## src/rtl/hc194_pkg.sv

```systemverilog
// hc194 shared constants: S-pin mode codes, sequencer states, transmit direction codes.
// Pure declarations, no logic and no handshake.
package hc194_pkg;

    localparam logic [1:0] MODE_HOLD = 2'b00;
    localparam logic [1:0] MODE_SR   = 2'b01;
    localparam logic [1:0] MODE_SL   = 2'b10;
    localparam logic [1:0] MODE_LOAD = 2'b11;

    typedef enum logic [1:0] {
        ST_IDLE   = 2'd0,
        ST_SHIFT  = 2'd1,
        ST_DONE   = 2'd2,
        ST_PARITY = 2'd3
    } state_t;

    localparam logic DIR_LSB_FIRST = 1'b0;
    localparam logic DIR_MSB_FIRST = 1'b1;

endpackage

```

## src/rtl/hc194_core.sv

```systemverilog
// HC194 universal shift register (hold / shift right / shift left / load) with async active-low clear.
// One-cycle latency: Q updates on the rising edge; there is no backpressure.
module hc194_core
    import hc194_pkg::*;
#(
    parameter int WIDTH = 4
) (
    input  logic             Clk,
    input  logic             R,
    input  logic [1:0]       mode,
    input  logic             DSR,
    input  logic             DSL,
    input  logic [WIDTH-1:0] D,
    output logic [WIDTH-1:0] Q
);

    logic [WIDTH-1:0] r_q;

    always_ff @(posedge Clk or negedge R) begin
        if (!R) begin
            r_q <= '0;
        end else begin
            case (mode)
                MODE_SR:   r_q <= {DSR, r_q[WIDTH-1:1]};
                MODE_SL:   r_q <= {r_q[WIDTH-2:0], DSL};
                MODE_LOAD: r_q <= D;
                default:   r_q <= r_q;
            endcase
        end
    end

    assign Q = r_q;

endmodule

```

## src/rtl/hc194_ser_tx.sv

```systemverilog
// HC194 shift register plus serial transmit sequencer: bit 0 of the frame appears one cycle after Start, Done follows the last bit.
// No backpressure; Start is honoured only in IDLE. Define HC194_SER_TX_PARITY_EN to append an even-parity bit.
module hc194_ser_tx
    import hc194_pkg::*;
#(
    parameter int WIDTH = 4
) (
    input  logic             Clk,
    input  logic             R,
    input  logic [1:0]       S,
    input  logic             DSR,
    input  logic             DSL,
    input  logic [WIDTH-1:0] D,
    input  logic             Start,
    input  logic             Dir,
    output logic [WIDTH-1:0] Q,
    output logic             Ser_Out,
    output logic             Ser_Valid,
    output logic             Busy,
    output logic             Done
);

    localparam int CNT_W = $clog2(WIDTH + 1);

    state_t           r_state;
    logic [CNT_W-1:0] r_cnt;
    logic             r_dir;
    logic [1:0]       w_mode;
    logic [WIDTH-1:0] w_q;
`ifdef HC194_SER_TX_PARITY_EN
    logic             r_parity;
`endif

    // The sequencer owns the core's mode pins whenever it is not idle.
    always_comb begin
        w_mode = MODE_HOLD;
        case (r_state)
            ST_IDLE:  w_mode = Start ? MODE_LOAD : S;
            ST_SHIFT: w_mode = (r_dir == DIR_MSB_FIRST) ? MODE_SL : MODE_SR;
            default:  w_mode = MODE_HOLD;
        endcase
    end

    hc194_core #(.WIDTH(WIDTH)) u_core (
        .Clk  (Clk),
        .R    (R),
        .mode (w_mode),
        .DSR  (DSR),
        .DSL  (DSL),
        .D    (D),
        .Q    (w_q)
    );

    always_ff @(posedge Clk or negedge R) begin
        if (!R) begin
            r_state  <= ST_IDLE;
            r_cnt    <= '0;
            r_dir    <= DIR_LSB_FIRST;
`ifdef HC194_SER_TX_PARITY_EN
            r_parity <= 1'b0;
`endif
        end else begin
            case (r_state)
                ST_IDLE: begin
                    if (Start) begin
                        r_state  <= ST_SHIFT;
                        r_cnt    <= '0;
                        r_dir    <= Dir;
`ifdef HC194_SER_TX_PARITY_EN
                        r_parity <= ^D;
`endif
                    end
                end
                ST_SHIFT: begin
                    r_cnt <= r_cnt + 1'b1;
                    if (r_cnt == CNT_W'(WIDTH - 1)) begin
`ifdef HC194_SER_TX_PARITY_EN
                        r_state <= ST_PARITY;
`else
                        r_state <= ST_DONE;
`endif
                    end
                end
`ifdef HC194_SER_TX_PARITY_EN
                ST_PARITY: r_state <= ST_DONE;
`endif
                default: r_state <= ST_IDLE;
            endcase
        end
    end

    always_comb begin
        Ser_Out = 1'b0;
        case (r_state)
            ST_SHIFT:  Ser_Out = (r_dir == DIR_MSB_FIRST) ? w_q[WIDTH-1] : w_q[0];
`ifdef HC194_SER_TX_PARITY_EN
            ST_PARITY: Ser_Out = r_parity;
`endif
            default:   Ser_Out = 1'b0;
        endcase
    end

    assign Q         = w_q;
    assign Busy      = (r_state == ST_SHIFT) || (r_state == ST_PARITY);
    assign Ser_Valid = Busy;
    assign Done      = (r_state == ST_DONE);

endmodule

```

## config.mk

```make
export PLATFORM = ihp-sg13g2
export DESIGN_NAME = hc194_ser_tx
export DESIGN_NICKNAME = d
export VERILOG_FILES = /design/src/rtl/hc194_pkg.sv /design/src/rtl/hc194_core.sv /design/src/rtl/hc194_ser_tx.sv
export SDC_FILE = /design/constraint.sdc
export NUM_CORES = 1
export LEC_CHECK = 0
export ABC_AREA = 1
export BUFFER_PORTS_ARGS = -buffer_cell sg13g2_buf_2
export CORE_AREA = 24 24 87 90
export DETAILED_ROUTE_END_ITERATION = 6
export DIE_AREA = 0 0 111 114
export RECOVER_POWER = 50
export SYNTH_ARGS = -nofsm -noshare
export SYNTH_HDL_FRONTEND = slang
export SYNTH_HIERARCHICAL = 1
export SYNTH_SLANG_ARGS = --single-unit
```

## constraint.sdc

```tcl
create_clock -name Clk -period 1.03 [get_ports Clk]
set_input_delay 0.0515 -clock Clk [delete_from_list [all_inputs] [get_ports Clk]]
set_output_delay 0.0515 -clock Clk [all_outputs]
set_load 0.03 [all_outputs]
```

**Yosys cells after proc, flatten, opt, wreduce, memory -nomap -nowiden**

Index checks and enable logic that the tools add are counted.

- Memory bits (read-only): 0
- Bits of input ports: 12
- Output and inout bits: 8
- Flip-flop bits (word level): 10
- Bits in writable memories: 0
- Bits in latches: 0
- Memories: 0

- Divide/modulo/power cells: 0
- Reductions and logical operators: 7
- Shifts and indexed selects: 0
- Equal/unequal tests: 9
- Multipliers: 0
- Bitwise logic cells: 0
- Mux-type cells: 11
- $lt $le $gt $ge: 0
- Add/subtract/negate cells: 1

Operator list:

| cell | number |
|---|---|
| 4-bit case mux with 3 select lines | 1 |
| 2-bit equality test (second input constant) | 4 |
| 2-bit two-way mux | 4 |
| 2-bit case mux with 2 select lines | 2 |
| 3-bit case mux with 2 select lines | 1 |
| 2-bit AND reduction | 3 |
| 2-bit by 1-bit equality test with 1-bit output (second input constant) | 2 |
| 2-bit != test (second input constant) | 2 |
| 3-bit by 1-bit adder with 3-bit output (second input constant) | 1 |
| 3-bit by 2-bit equality test with 1-bit output (second input constant) | 1 |
| 3-bit two-way mux | 1 |
| 3-bit nonzero test | 1 |
| 2-bit zero test | 1 |
| 1-bit two-way mux | 2 |
| 2-bit nonzero test | 1 |
| 1-bit logical OR | 1 |

**Depth between registers and ports, before layout**

Gate-level depths: netlist (run 1).

- Depth in word-level cells: 4
- Depth in mapped cells: 9

**Modules after synthesis**

Netlist (run 1), hierarchy kept.

Modules (own cells, without submodules):

| module | instances | cells each | area each (µm²) | seq. area each (µm²) |
|---|---|---|---|---|
| hc194_ser_tx | 1 | 41 | 580.6 | 293.9 |
| hc194_core | 1 | 39 | 513.5 | 196.0 |

**Worst setup path after synthesis (run 1)**

Ideal clock, no wire load.

- Path type: reg-to-reg
- Start point: reg r_state[0]
- End point: reg u_core.r_q[2], in the netlist u_core/Q[2]
- Setup slack: -0.101 ns
- Required time: 0.907 ns
- Clock period less this slack: 1.131 ns
- Cell stages (with the launch flop): 8
- Arrival time: 1.008 ns
- Path buffers: 1
- Cells stage by stage: dfrbpq_1 > nand2_2 > o21ai_1 > buf_16 > nand2_2 > nor2b_1 > nor2_1 > a21oi_1

- Longest elaborated chain between the ends: 4

RTL lines:

| item | RTL line | source |
|---|---|---|
| start, declared | hc194_ser_tx.sv:25 | `state_t r_state;` |
| start signal, assigned | hc194_ser_tx.sv:56 | `r_state <= ST_IDLE;` |
| start signal, assigned | hc194_ser_tx.sv:66 | `r_state <= ST_SHIFT;` |
| start signal, assigned | hc194_ser_tx.sv:80 | `r_state <= ST_DONE;` |
| 2-bit by 1-bit equality test with 1-bit output or 2-bit zero test (tied branches) | hc194_ser_tx.sv:37 | `case (r_state)` |
| 2-bit case mux with 2 select lines (*) | hc194_ser_tx.sv:37 |  |
| net w_mode[1] | hc194_ser_tx.sv:28 | `logic [1:0] w_mode;` |
| 2-bit equality test or 2-bit by 1-bit equality test with 1-bit output (tied branches) | hc194_core.sv:23 | `case (mode)` |
| 4-bit case mux with 3 select lines or 3-bit nonzero test (tied branches) | -- |  |
| end signal, assigned | hc194_core.sv:24 | `MODE_SR: r_q <= {DSR, r_q[WIDTH-1:1]};` |
| end signal, assigned | hc194_core.sv:25 | `MODE_SL: r_q <= {r_q[WIDTH-2:0], DSL};` |
| end signal, assigned | hc194_core.sv:27 | `default: r_q <= r_q;` |
| end, declared | hc194_core.sv:17 | `logic [WIDTH-1:0] r_q;` |

The timed path passes the listed nets; every way through them passes the cells marked *.
A chain may end at the register's enable or synchronous reset.

**Final worst setup path (run 1)**

- Start point: reg r_state[1]
- End point: reg u_core.r_q[2], in the netlist u_core/Q[2]

The elaborated chain is that of the path after synthesis.

==> metrics.md, run 1 <==
| Metric | Value |
|---|---|
| Status | complete, no violations |
| Mapped Area | 1090 sq um |
| H-tree depth | 1 |
| Worst min-delay path class | in2reg |
| CTS tree | done |
| Placed Area | 1280 sq um |
| Multi-input logic area | 515 sq um |
| Syn Area/Cell | 13.7 sq um |
| Vias in the first global route | 628 |
| Tcrit/Tclk final | 99.1% |
| Final setup TNS | 0 ns |
| Critical path class | reg2reg |
| Syn Inst Count | 80 |
| Setup WS post-layout | 0.00901 ns |
| WL per Instance | 21.1 microns |
| CTS Sinks | 10 |
| Syn Nets | 92 |
| Worst-path maximum fanout | 7 |
| Final instance area | 1440 sq um |
| Flops & latches, synth | 10 |
| Post-route DRC | 0 |
| Initial antenna violation count | 0 |
| Max clock buf depth | 2 |
| Nets | 131 |
| Worst EP arrival | 1.05 ns |
| Most frequent cells in the layout | buf_2 (21), buf_1 (15), nand2_1 (14) |
| Antenna diode count | 0 |
| Sequential area share after synthesis | 44.8% |
| Later-pin clock latency in the skew report | 0.16 ns |
| Reg2reg setup slack | 0.009 ns |
| RSZ-0062 raised after global routing | yes |
| Post-layout minimum cycle time | 1.02 ns |
| # IOs | 20 |
| GP Congestion | 0.556 |
| Pre-CTS setup slack | -0.0643 ns |
| Initial core utilization | 28.8% |
| # port buffers | 19 |
| Synthesis Warnings | 4 |
| Finished Layout Cells | 118 |
| CTS Buf Count | 3 |
| Clock transition at the registers of the reported paths | 0.06 ns |
| Max-fanout violation count | 0 |
| Slew Limit Fails | 0 |
| Core ar. | 3800 sq um |
| Die ar. | 12,700 sq um |
| Taps Inserted | 0 |
| Synth unique cells | 15 |
| Total power | 2.30 mW |
| Slew of the pin with the lowest slew margin | 0.182 ns |
| Crit. End Element | register |
| Final worst hold slack | 0.0755 ns |
| P_leak | 153 nW |
| CP required | 1.06 ns |
| First-pass GRT wire length | 3930 microns |
| CTS root buf | buf_2 |
| Row count | 16 |
| Via/cell ratio | 5.37 |
| Final ANT Viol Nets | 0 |
| Aggregate global routing overflow | 0 |
| DPL Wire Length | 1900 microns |
| Vert. Die Dim | 114 microns |
| Worst IR Drop VDD | 17.5 mV |
| Clk_skew | 0.00581 ns |
| Fill cells | 261 |
| Detailed router's first-iteration violation count | 36 |
| Share of layout cells above drive strength 1 | 33.9% |
| Post-Route WL | 2480 microns |
| All-Layer GR Usage | 2.89% |
| Pin count of the biggest net entering global routing | 9 |
| Register area | 494 sq um |
| Area Overhead vs Synth | 31.8% |
| Die X | 111 microns |
| Placed Cells | 106 |
| Max-cap violations | 0 |
| Final setup vio count | 0 |
| Vias | 634 |
| Fmax | 0.979 GHz |
| Critical Path Source Type | register |
| Initial DRT Pass Iterations | 4 |
| Most common cell after layout, fill and taps aside | buf_2 |
| Max-slew headroom | 92.7% |
| Endpoints failing hold | 0 |
| Final core utilization | 37.9% |
| PwrDens | 1590 nW/um^2 |
## area by class of cell
class | instances | share of cell area (%)
clock buffer | 4 | 2.39
sequential | 10 | 34.2
timing repair buffer | 36 | 23.0
inverter | 10 | 4.65
multi-input combinational | 58 | 35.7
## power by group
group	internal, mW	switching [mW]	total [mW]
sequential	0.795	0.105	0.900
combinational	0.540	0.707	1.25
clock	0.0688	0.0805	0.149
## metal layers
metal | GRT usage [%] | wire (microns) | vias up
Metal4 | 0.116 | 79 | 0
Metal2 | 6.59 | 1120 | 284
Metal3 | 5.06 | 1280 | 15
Metal5 | 0 | 0 | -
Metal1 | - | - | 335
## sequential cells by signal, summed over array words and instances (netlist names)
signal / cells
u_core/Q: 4
r_cnt: 3
r_state: 2
r_dir: 1
## final timing paths
path / start / end / cells after the start
max in group asynchronous: R / u_core/Q[2] / 2
min in group asynchronous: R / r_state[0] / 1
min: Dir / r_dir / 3
max: r_state[1] / u_core/Q[2] / 9
min reg2reg: r_cnt[2] / r_cnt[2] / 2
max reg2reg: r_state[1] / u_core/Q[2] / 9
## Yosys cell counts
master	instances	area (sq um)
a21oi_1	6	54.4
buf_1	1	7.26
buf_16	1	45.4
dfrbpq_1	10	490
inv_1	8	43.5
inv_4	2	21.8
nand2_1	15	109
nand2_2	2	21.8
nand3_1	8	72.6
nor2_1	11	79.8
nor2_2	2	21.8
nor2b_1	6	54.4
nor3_1	1	9.07
o21ai_1	6	54.4
or2_1	1	9.07
## logic make-up (layout without fill, tap and decap cells)
group	Yosys count	after routing	share of synthesized area, %
AO/OA/AOI/OAI	12	12	9.95
flip-flops	10	10	44.8
buffers and inverters	12	50	10.8
AND/OR/NAND/NOR	46	46	34.5
## critical path, cell delays in order, from the launching register on
cell	delay (ns)
dfrbpq_2	0.20
buf_1	0.07
nor2_2	0.07
o21ai_1	0.07
o21ai_1	0.06
buf_4	0.15
nand2_2	0.07
nor2b_1	0.06
nor2_1	0.06
a21oi_1	0.09
## what timing repair did
| item | in CTS | in global routing |
|---|---|---|
| gates cloned | 0 | 0 |
| resized for setup | 1 | 14 |
| pin swaps | 2 | 5 |
| setup buffers | 7 | 1 |
| setup endpoints to repair | 4 | 5 |
| hold buffers | 0 | 0 |
Note: power is estimated with default switching activity, not from simulation.
==> inputs of run 2 (changes only) <==
==> constraint.sdc (replaced) <==
create_clock -name Clk -period 1.03 [get_ports Clk]
set_input_delay 0.2575 -clock Clk [delete_from_list [all_inputs] [get_ports Clk]]
set_output_delay 0.2575 -clock Clk [all_outputs]
set_load 0.03 [all_outputs]
==> metrics.md, run 2 (synthesis results as in run 1) <==
| Metric | Value |
|---|---|
| Taps Inserted | 0 (unchanged) |
| Sw Ratio | 38.3% (-0.56 points) |
| First-pass GRT wire length | 4100 microns (+4.2%) |
| # port buffers | 19 (unchanged) |
| Total power | 2.30 mW (+0.34%) |
| H-tree depth | 1 (unchanged) |
| Reg-to-reg startpoint | r_state[1] |
| Clk_skew | 0.00295 ns (-0.00286 ns) |
| Nets | 135 (+3.1%) |
| Critical Path Source Type | register |
| Max-slew headroom | 91.5% (-1.2 points) |
| Clock power frac | 6.8% (+0.3 points) |
| Initial DRT Pass Iterations | 3 (-1) |
| Vias in the first global route | 674 (+7.3%) |
| Post-layout minimum cycle time | 1.07 ns (+0.0480 ns) |
| Hold_sp | Dir |
| Post-Route WL | 2580 microns (+3.9%) |
| Most common cell after layout, fill and taps aside | buf_2 |
| Final ANT Viol Nets | 0 (unchanged) |
| NetSw | 0.883 mW (-1.1%) |
| CTS Buf Count | 3 (unchanged) |
| Row count | 16 (unchanged) |
| Endpoints failing hold | 0 (unchanged) |
| Antenna diode count | 0 (unchanged) |
| Max-cap violations | 0 (unchanged) |
| Later-pin clock latency in the skew report | 0.17 ns (about the same) |
| Sequential power share | 39.3% (about the same) |
| Post-route DRC | 0 (unchanged) |
| P_leak | 151 nW (-1.4%) |
| DPL Wire Length | 1990 microns (+4.3%) |
| Die ar. | 12,700 sq um (unchanged) |
| PwrDens | 1570 nW/um^2 (-1.3%) |
| Vert. Die Dim | 114 microns (unchanged) |
| Fmax | 0.935 GHz (-4.5%) |
| Clock transition at the registers of the reported paths | 0.06 ns (about the same) |
| CTS Sinks | 10 (unchanged) |
| Max-fanout violation count | 0 (unchanged) |
| Critical path class | reg2out |
| Setup WS post-layout | -0.0390 ns (-0.0480 ns) |
| All-Layer GR Usage | 3.03% (+0.14 points) |
| Pin count of the biggest net entering global routing | 9 (unchanged) |
| Max clock buf depth | 2 (unchanged) |
| Die X | 111 microns (unchanged) |
| Area Overhead vs Synth | 34.0% |
| Detailed router's first-iteration violation count | 53 (+47%) |
| Max reg flops | 4 (unchanged) |
| Worst Setup SP | r_state[1] |
| WL per Instance | 21.1 microns (+0.46%) |
| Core ar. | 3800 sq um (unchanged) |
| CP required | 0.77 ns (-0.29 ns) |
| Aggregate global routing overflow | 0 (unchanged) |
| Slew of the pin with the lowest slew margin | 0.213 ns (+0.0311 ns) |
| Worst IR Drop VDD | 11.5 mV (-34%) |
| Worst min-delay path class | in2reg |
| Worst EP arrival | 0.81 ns (-0.24 ns) |
| Tcrit/Tclk final | 104% (+4.7 points) |
| Crit. End Element | primary output |
| # IOs | 20 (unchanged) |
| Failing checks | setup timing |
| Initial core utilization | 28.8% (unchanged) |
| Logic pwr share | 53.9% (-0.4 points) |
| CTS root buf | buf_2 |
| Final core utilization | 38.5% (+0.62 points) |
| RSZ-0062 raised after global routing | yes |
| Slew Limit Fails | 0 (unchanged) |
| Status | complete, but fails checks |
| Share of layout cells above drive strength 1 | 30.3% (-3.6 points) |
| Worst-path maximum fanout | 3 (-4) |
| Initial antenna violation count | 0 (unchanged) |
| Vias | 638 (+0.63%) |
| Final setup vio count | 5 (+5) |
| Via/cell ratio | 5.23 (-2.7%) |
| Most frequent cells in the layout | buf_2 (23), buf_1 (18), nand2_1 (14) |
| GP Congestion | 0.538 (-3.2%) |
| P_int | 1.42 mW (+1.3%) |
| CTS tree | done |
-- run 2: cell type report --
cell class,instances,area [sq um]
Fill cell,264,2340
Multi-Input combinational cell,58,499
Sequential cell,10,494
Timing Repair Buffer,40,367
Inverter,10,72.6
Clock buffer,4,34.5
-- run 2: timing repair --
item	CTS	global route
resized for setup	8	4
endpoints found under the hold margin	0	0
pin swaps	3	5
endpoints found under the setup margin	4	5
setup buffers	9	3
hold buffers	0	0
-- run 2: per-stage QoR --
step / instances / hold slack (ns) / setup TNS (ns) / setup slack, ns / instance area (sq um)
final: 122 / 0.267 / -0.0953 / -0.0390 / 1470
after global routing: 122 / 0.265 / -0.545 / -0.107 / 1470
after floorplan: 80 / 0.282 / -0.0459 / -0.0143 / 1100
after detailed placement: 106 / 0.304 / -0.0468 / -0.0162 / 1280
after CTS: 119 / 0.263 / -0.0716 / -0.0411 / 1430
after global placement: 106 / 0.298 / 0 / 0.00758 / 1280
-- run 2: power by group through the flow --
stage          registers, mW  logic [mW]  clock network (mW)
2_1_floorplan          0.977       0.686                   0
3_3_place_gp           0.909       0.951                   0
4_1_cts                0.909        1.19               0.162
5_1_grt                0.931        1.39               0.182
6_report               0.906        1.24               0.156
3_5_place_dp           0.915       0.983                   0
-- run 2: final timing paths --
check / endpoint / slack [ns] / depth (start not counted)
setup / recovery: Ser_Out / -0.04 / 7
hold / removal: r_dir / 0.27 / 3
setup reg to reg: u_core/Q[0] / -0.02 / 9
hold reg to reg: r_cnt[2] / 0.32 / 2
max in group asynchronous: r_cnt[2] / 0.43 / 2
min in group asynchronous: r_state[1] / 0.43 / 1
-- run 2: critical path: stages, from the launching register on --
cell      delay (ns)
dfrbpq_2        0.21
inv_4           0.03
nand2_2         0.07
buf_8           0.09
inv_8           0.02
nand3_1         0.08
nand2_2         0.06
buf_8           0.08
-- run 2: metal layers --
| metal | up-vias | track usage, % | wire, microns |
|---|---|---|---|
| Metal1 | 344 | - | - |
| Metal2 | 288 | 7.21 | 1280 |
| Metal3 | 6 | 5.17 | 1270 |
| Metal4 | 0 | 0 | 36 |
| Metal5 | - | 0 | 0 |
==> inputs of run 3 (changes only) <==
- BUFFER_PORTS_ARGS: -buffer_cell sg13g2_buf_2 -> -buffer_cell sg13g2_buf_4
- CORE_AREA: 24 24 87 90 -> 25 25 88 91
- DIE_AREA: 0 0 111 114 -> 0 0 113 116
==> metrics.md, run 3 (synthesis results as in run 1) <==
| Metric | Value |
|---|---|
| Status | complete, but fails checks |
| Failing checks | setup timing |
| P_int | 1.47 mW (+3.2%) |
| CP required | 0.77 ns (about the same) |
| Placed Area | 1380 sq um (+7.6%) |
| CTS Buf Count | 3 (unchanged) |
| Vert. Die Dim | 116 microns (+1.8%) |
| Setup WS post-layout | -0.0399 ns (-0.000907 ns) |
| Vias in the first global route | 649 (-3.7%) |
| RSZ-0062 raised after global routing | yes |
| CP max stage cell | dfrbpq_2 |
| Sw Ratio | 37.4% (-0.95 points) |
| All-Layer GR Usage | 2.79% (-0.24 points) |
| Most frequent cells in the layout | buf_4 (16), nand2_1 (14), buf_1 (11) |
| Worst IR Drop VDD | 18.0 mV (+57%) |
| Area Overhead vs Synth | 39.6% |
| Via/cell ratio | 5.28 (+0.98%) |
| First-pass GRT wire length | 3960 microns (-3.3%) |
| Slew of the pin with the lowest slew margin | 0.226 ns (+0.0132 ns) |
| Worst min-delay path class | in2reg |
| Row count | 17 (+1) |
| CP Cell Sequence | inv_4, nand2_2, buf_8, inv_8, nand3_1, nand2_2, buf_8 |
| Initial core utilization | 27.3% (-1.5 points) |
| Fmax | 0.935 GHz (about the same) |
| Tcrit/Tclk final | 104% (about the same) |
| Logic pwr share | 55.0% (+1.1 points) |
| CTS tree | done |
| # port buffers | 19 (unchanged) |
| Critical path class | reg2out |
| Initial antenna violation count | 0 (unchanged) |
| Worst EP arrival | 0.81 ns (about the same) |
| PwrDens | 1530 nW/um^2 (-2.5%) |
| Worst-path maximum fanout | 3 (unchanged) |
| Die X | 113 microns (+1.8%) |
| Clock power frac | 6.6% (-0.2 points) |
| Most common cell after layout, fill and taps aside | buf_4 |
| Max-fanout violation count | 0 (unchanged) |
| Final setup vio count | 1 (-4) |
| P_leak | 164 nW (+8.3%) |
| Max reg flops | 4 (unchanged) |
| NetSw | 0.875 mW (-0.91%) |
| Later-pin clock latency in the skew report | 0.16 ns (about the same) |
| Clk_skew | 0.00130 ns (-0.00165 ns) |
| Core ar. | 4010 sq um (+5.4%) |
| Max clock buf depth | 2 (unchanged) |
| Share of layout cells above drive strength 1 | 34.2% (+3.9 points) |
| Initial DRT Pass Iterations | 4 (+1) |
| # IOs | 20 (unchanged) |
| Clock transition at the registers of the reported paths | 0.06 ns (about the same) |
| Final instance area | 1530 sq um (+4.2%) |
| Final ANT Viol Nets | 0 (unchanged) |
| Antenna diode count | 0 (unchanged) |
| Max-slew headroom | 91.0% (-0.53 points) |
| Final core utilization | 38.1% (-0.45 points) |
| Multi-input logic area | 508 sq um (+1.8%) |
| Fill cells | 270 (+2.3%) |
| CTS root buf | buf_2 |
| Post-route DRC | 0 (unchanged) |
| DPL Wire Length | 1930 microns (-2.8%) |
| Slew Limit Fails | 0 (unchanged) |
| H-tree depth | 1 (unchanged) |
| Aggregate global routing overflow | 0 (unchanged) |
| Taps Inserted | 0 (unchanged) |
| GP Congestion | 0.513 (-4.5%) |
| WL per Instance | 21.0 microns (-0.49%) |
| Post-layout minimum cycle time | 1.07 ns (+0.000907 ns) |
| Crit. End Element | primary output |
| Slowest stage delay, CP | 0.21 ns (about the same) |
| Endpoints failing hold | 0 (unchanged) |
| Register area | 494 sq um (unchanged) |
| Sequential power share | 38.4% (-0.9 points) |
| Pin count of the biggest net entering global routing | 9 (unchanged) |
| Vias | 602 (-5.6%) |
| Die ar. | 13,100 sq um (+3.6%) |
| CTS Sinks | 10 (unchanged) |
| Post-Route WL | 2400 microns (-7.0%) |
| Max-cap violations | 0 (unchanged) |
| Detailed router's first-iteration violation count | 46 (-13%) |
| Nets | 127 (-5.9%) |
| Critical Path Source Type | register |
[run 3: final cells by class]
class                      instances  area share [%]
sequential                        10            32.3
multi-input combinational         58            33.3
timing repair buffer              32            27.3
clock buffer                       4            2.26
inverter                          10            4.87
[run 3: power groups by stage]
stage | registers, mW | clock network, mW | logic, mW
4_1_cts | 0.904 | 0.161 | 1.26
6_report | 0.900 | 0.155 | 1.29
2_1_floorplan | 0.977 | 0 | 0.686
5_1_grt | 0.918 | 0.180 | 1.43
3_3_place_gp | 0.910 | 0 | 1.07
3_5_place_dp | 0.912 | 0 | 1.08
[run 3: metrics by stage]
stage	instances	total power, mW	setup slack [ns]	TNS (ns)	hold slack (ns)
global route	114	2.53	-0.120	-0.411	0.272
CTS	116	2.32	-0.0323	-0.0323	0.261
detailed placement	103	2.00	-0.0461	-0.109	0.307
finish	114	2.34	-0.0399	-0.0399	0.271
global placement	103	1.98	-0.00133	-0.00133	0.301
floorplan	80	1.66	-0.0143	-0.0459	0.282
[run 3: worst max-delay path, delay by kind of cell (launching register included)]
kind	cells	cell delay, ns
and+or+nand+nor	3	0.21
buffers and inverters	4	0.23
DFF	1	0.21
[run 3: final timing paths]
kind	from	to	slack, ns	cells past startpoint
setup reg to reg	r_state[1]	u_core/Q[0]	0.01	9
setup / recovery	r_state[1]	Ser_Out	-0.04	7
min in group asynchronous	R	u_core/Q[1]	0.29	1
hold reg to reg	r_cnt[2]	r_cnt[2]	0.32	2
hold / removal	Dir	r_dir	0.27	3
max in group asynchronous	R	r_cnt[1]	0.45	2
[run 3: timing repair]
| item | CTS | global route |
|---|---|---|
| hold buffers | 0 | 0 |
| pin swaps | 3 | 3 |
| gates resized for setup | 8 | 5 |
| setup endpoints to repair | 5 | 6 |
| setup buffers | 9 | 0 |
[run 3: routing by layer]
metal | routed length [microns] | global-route usage (%) | vias up | share of wire [%]
Metal2 | 1200 | 6.33 | 263 | 50
Metal4 | 48 | 0 | 0 | 2.0
Metal5 | 0 | 0 | - | 0
Metal3 | 1150 | 4.96 | 12 | 48
Metal1 | - | - | 327 | -
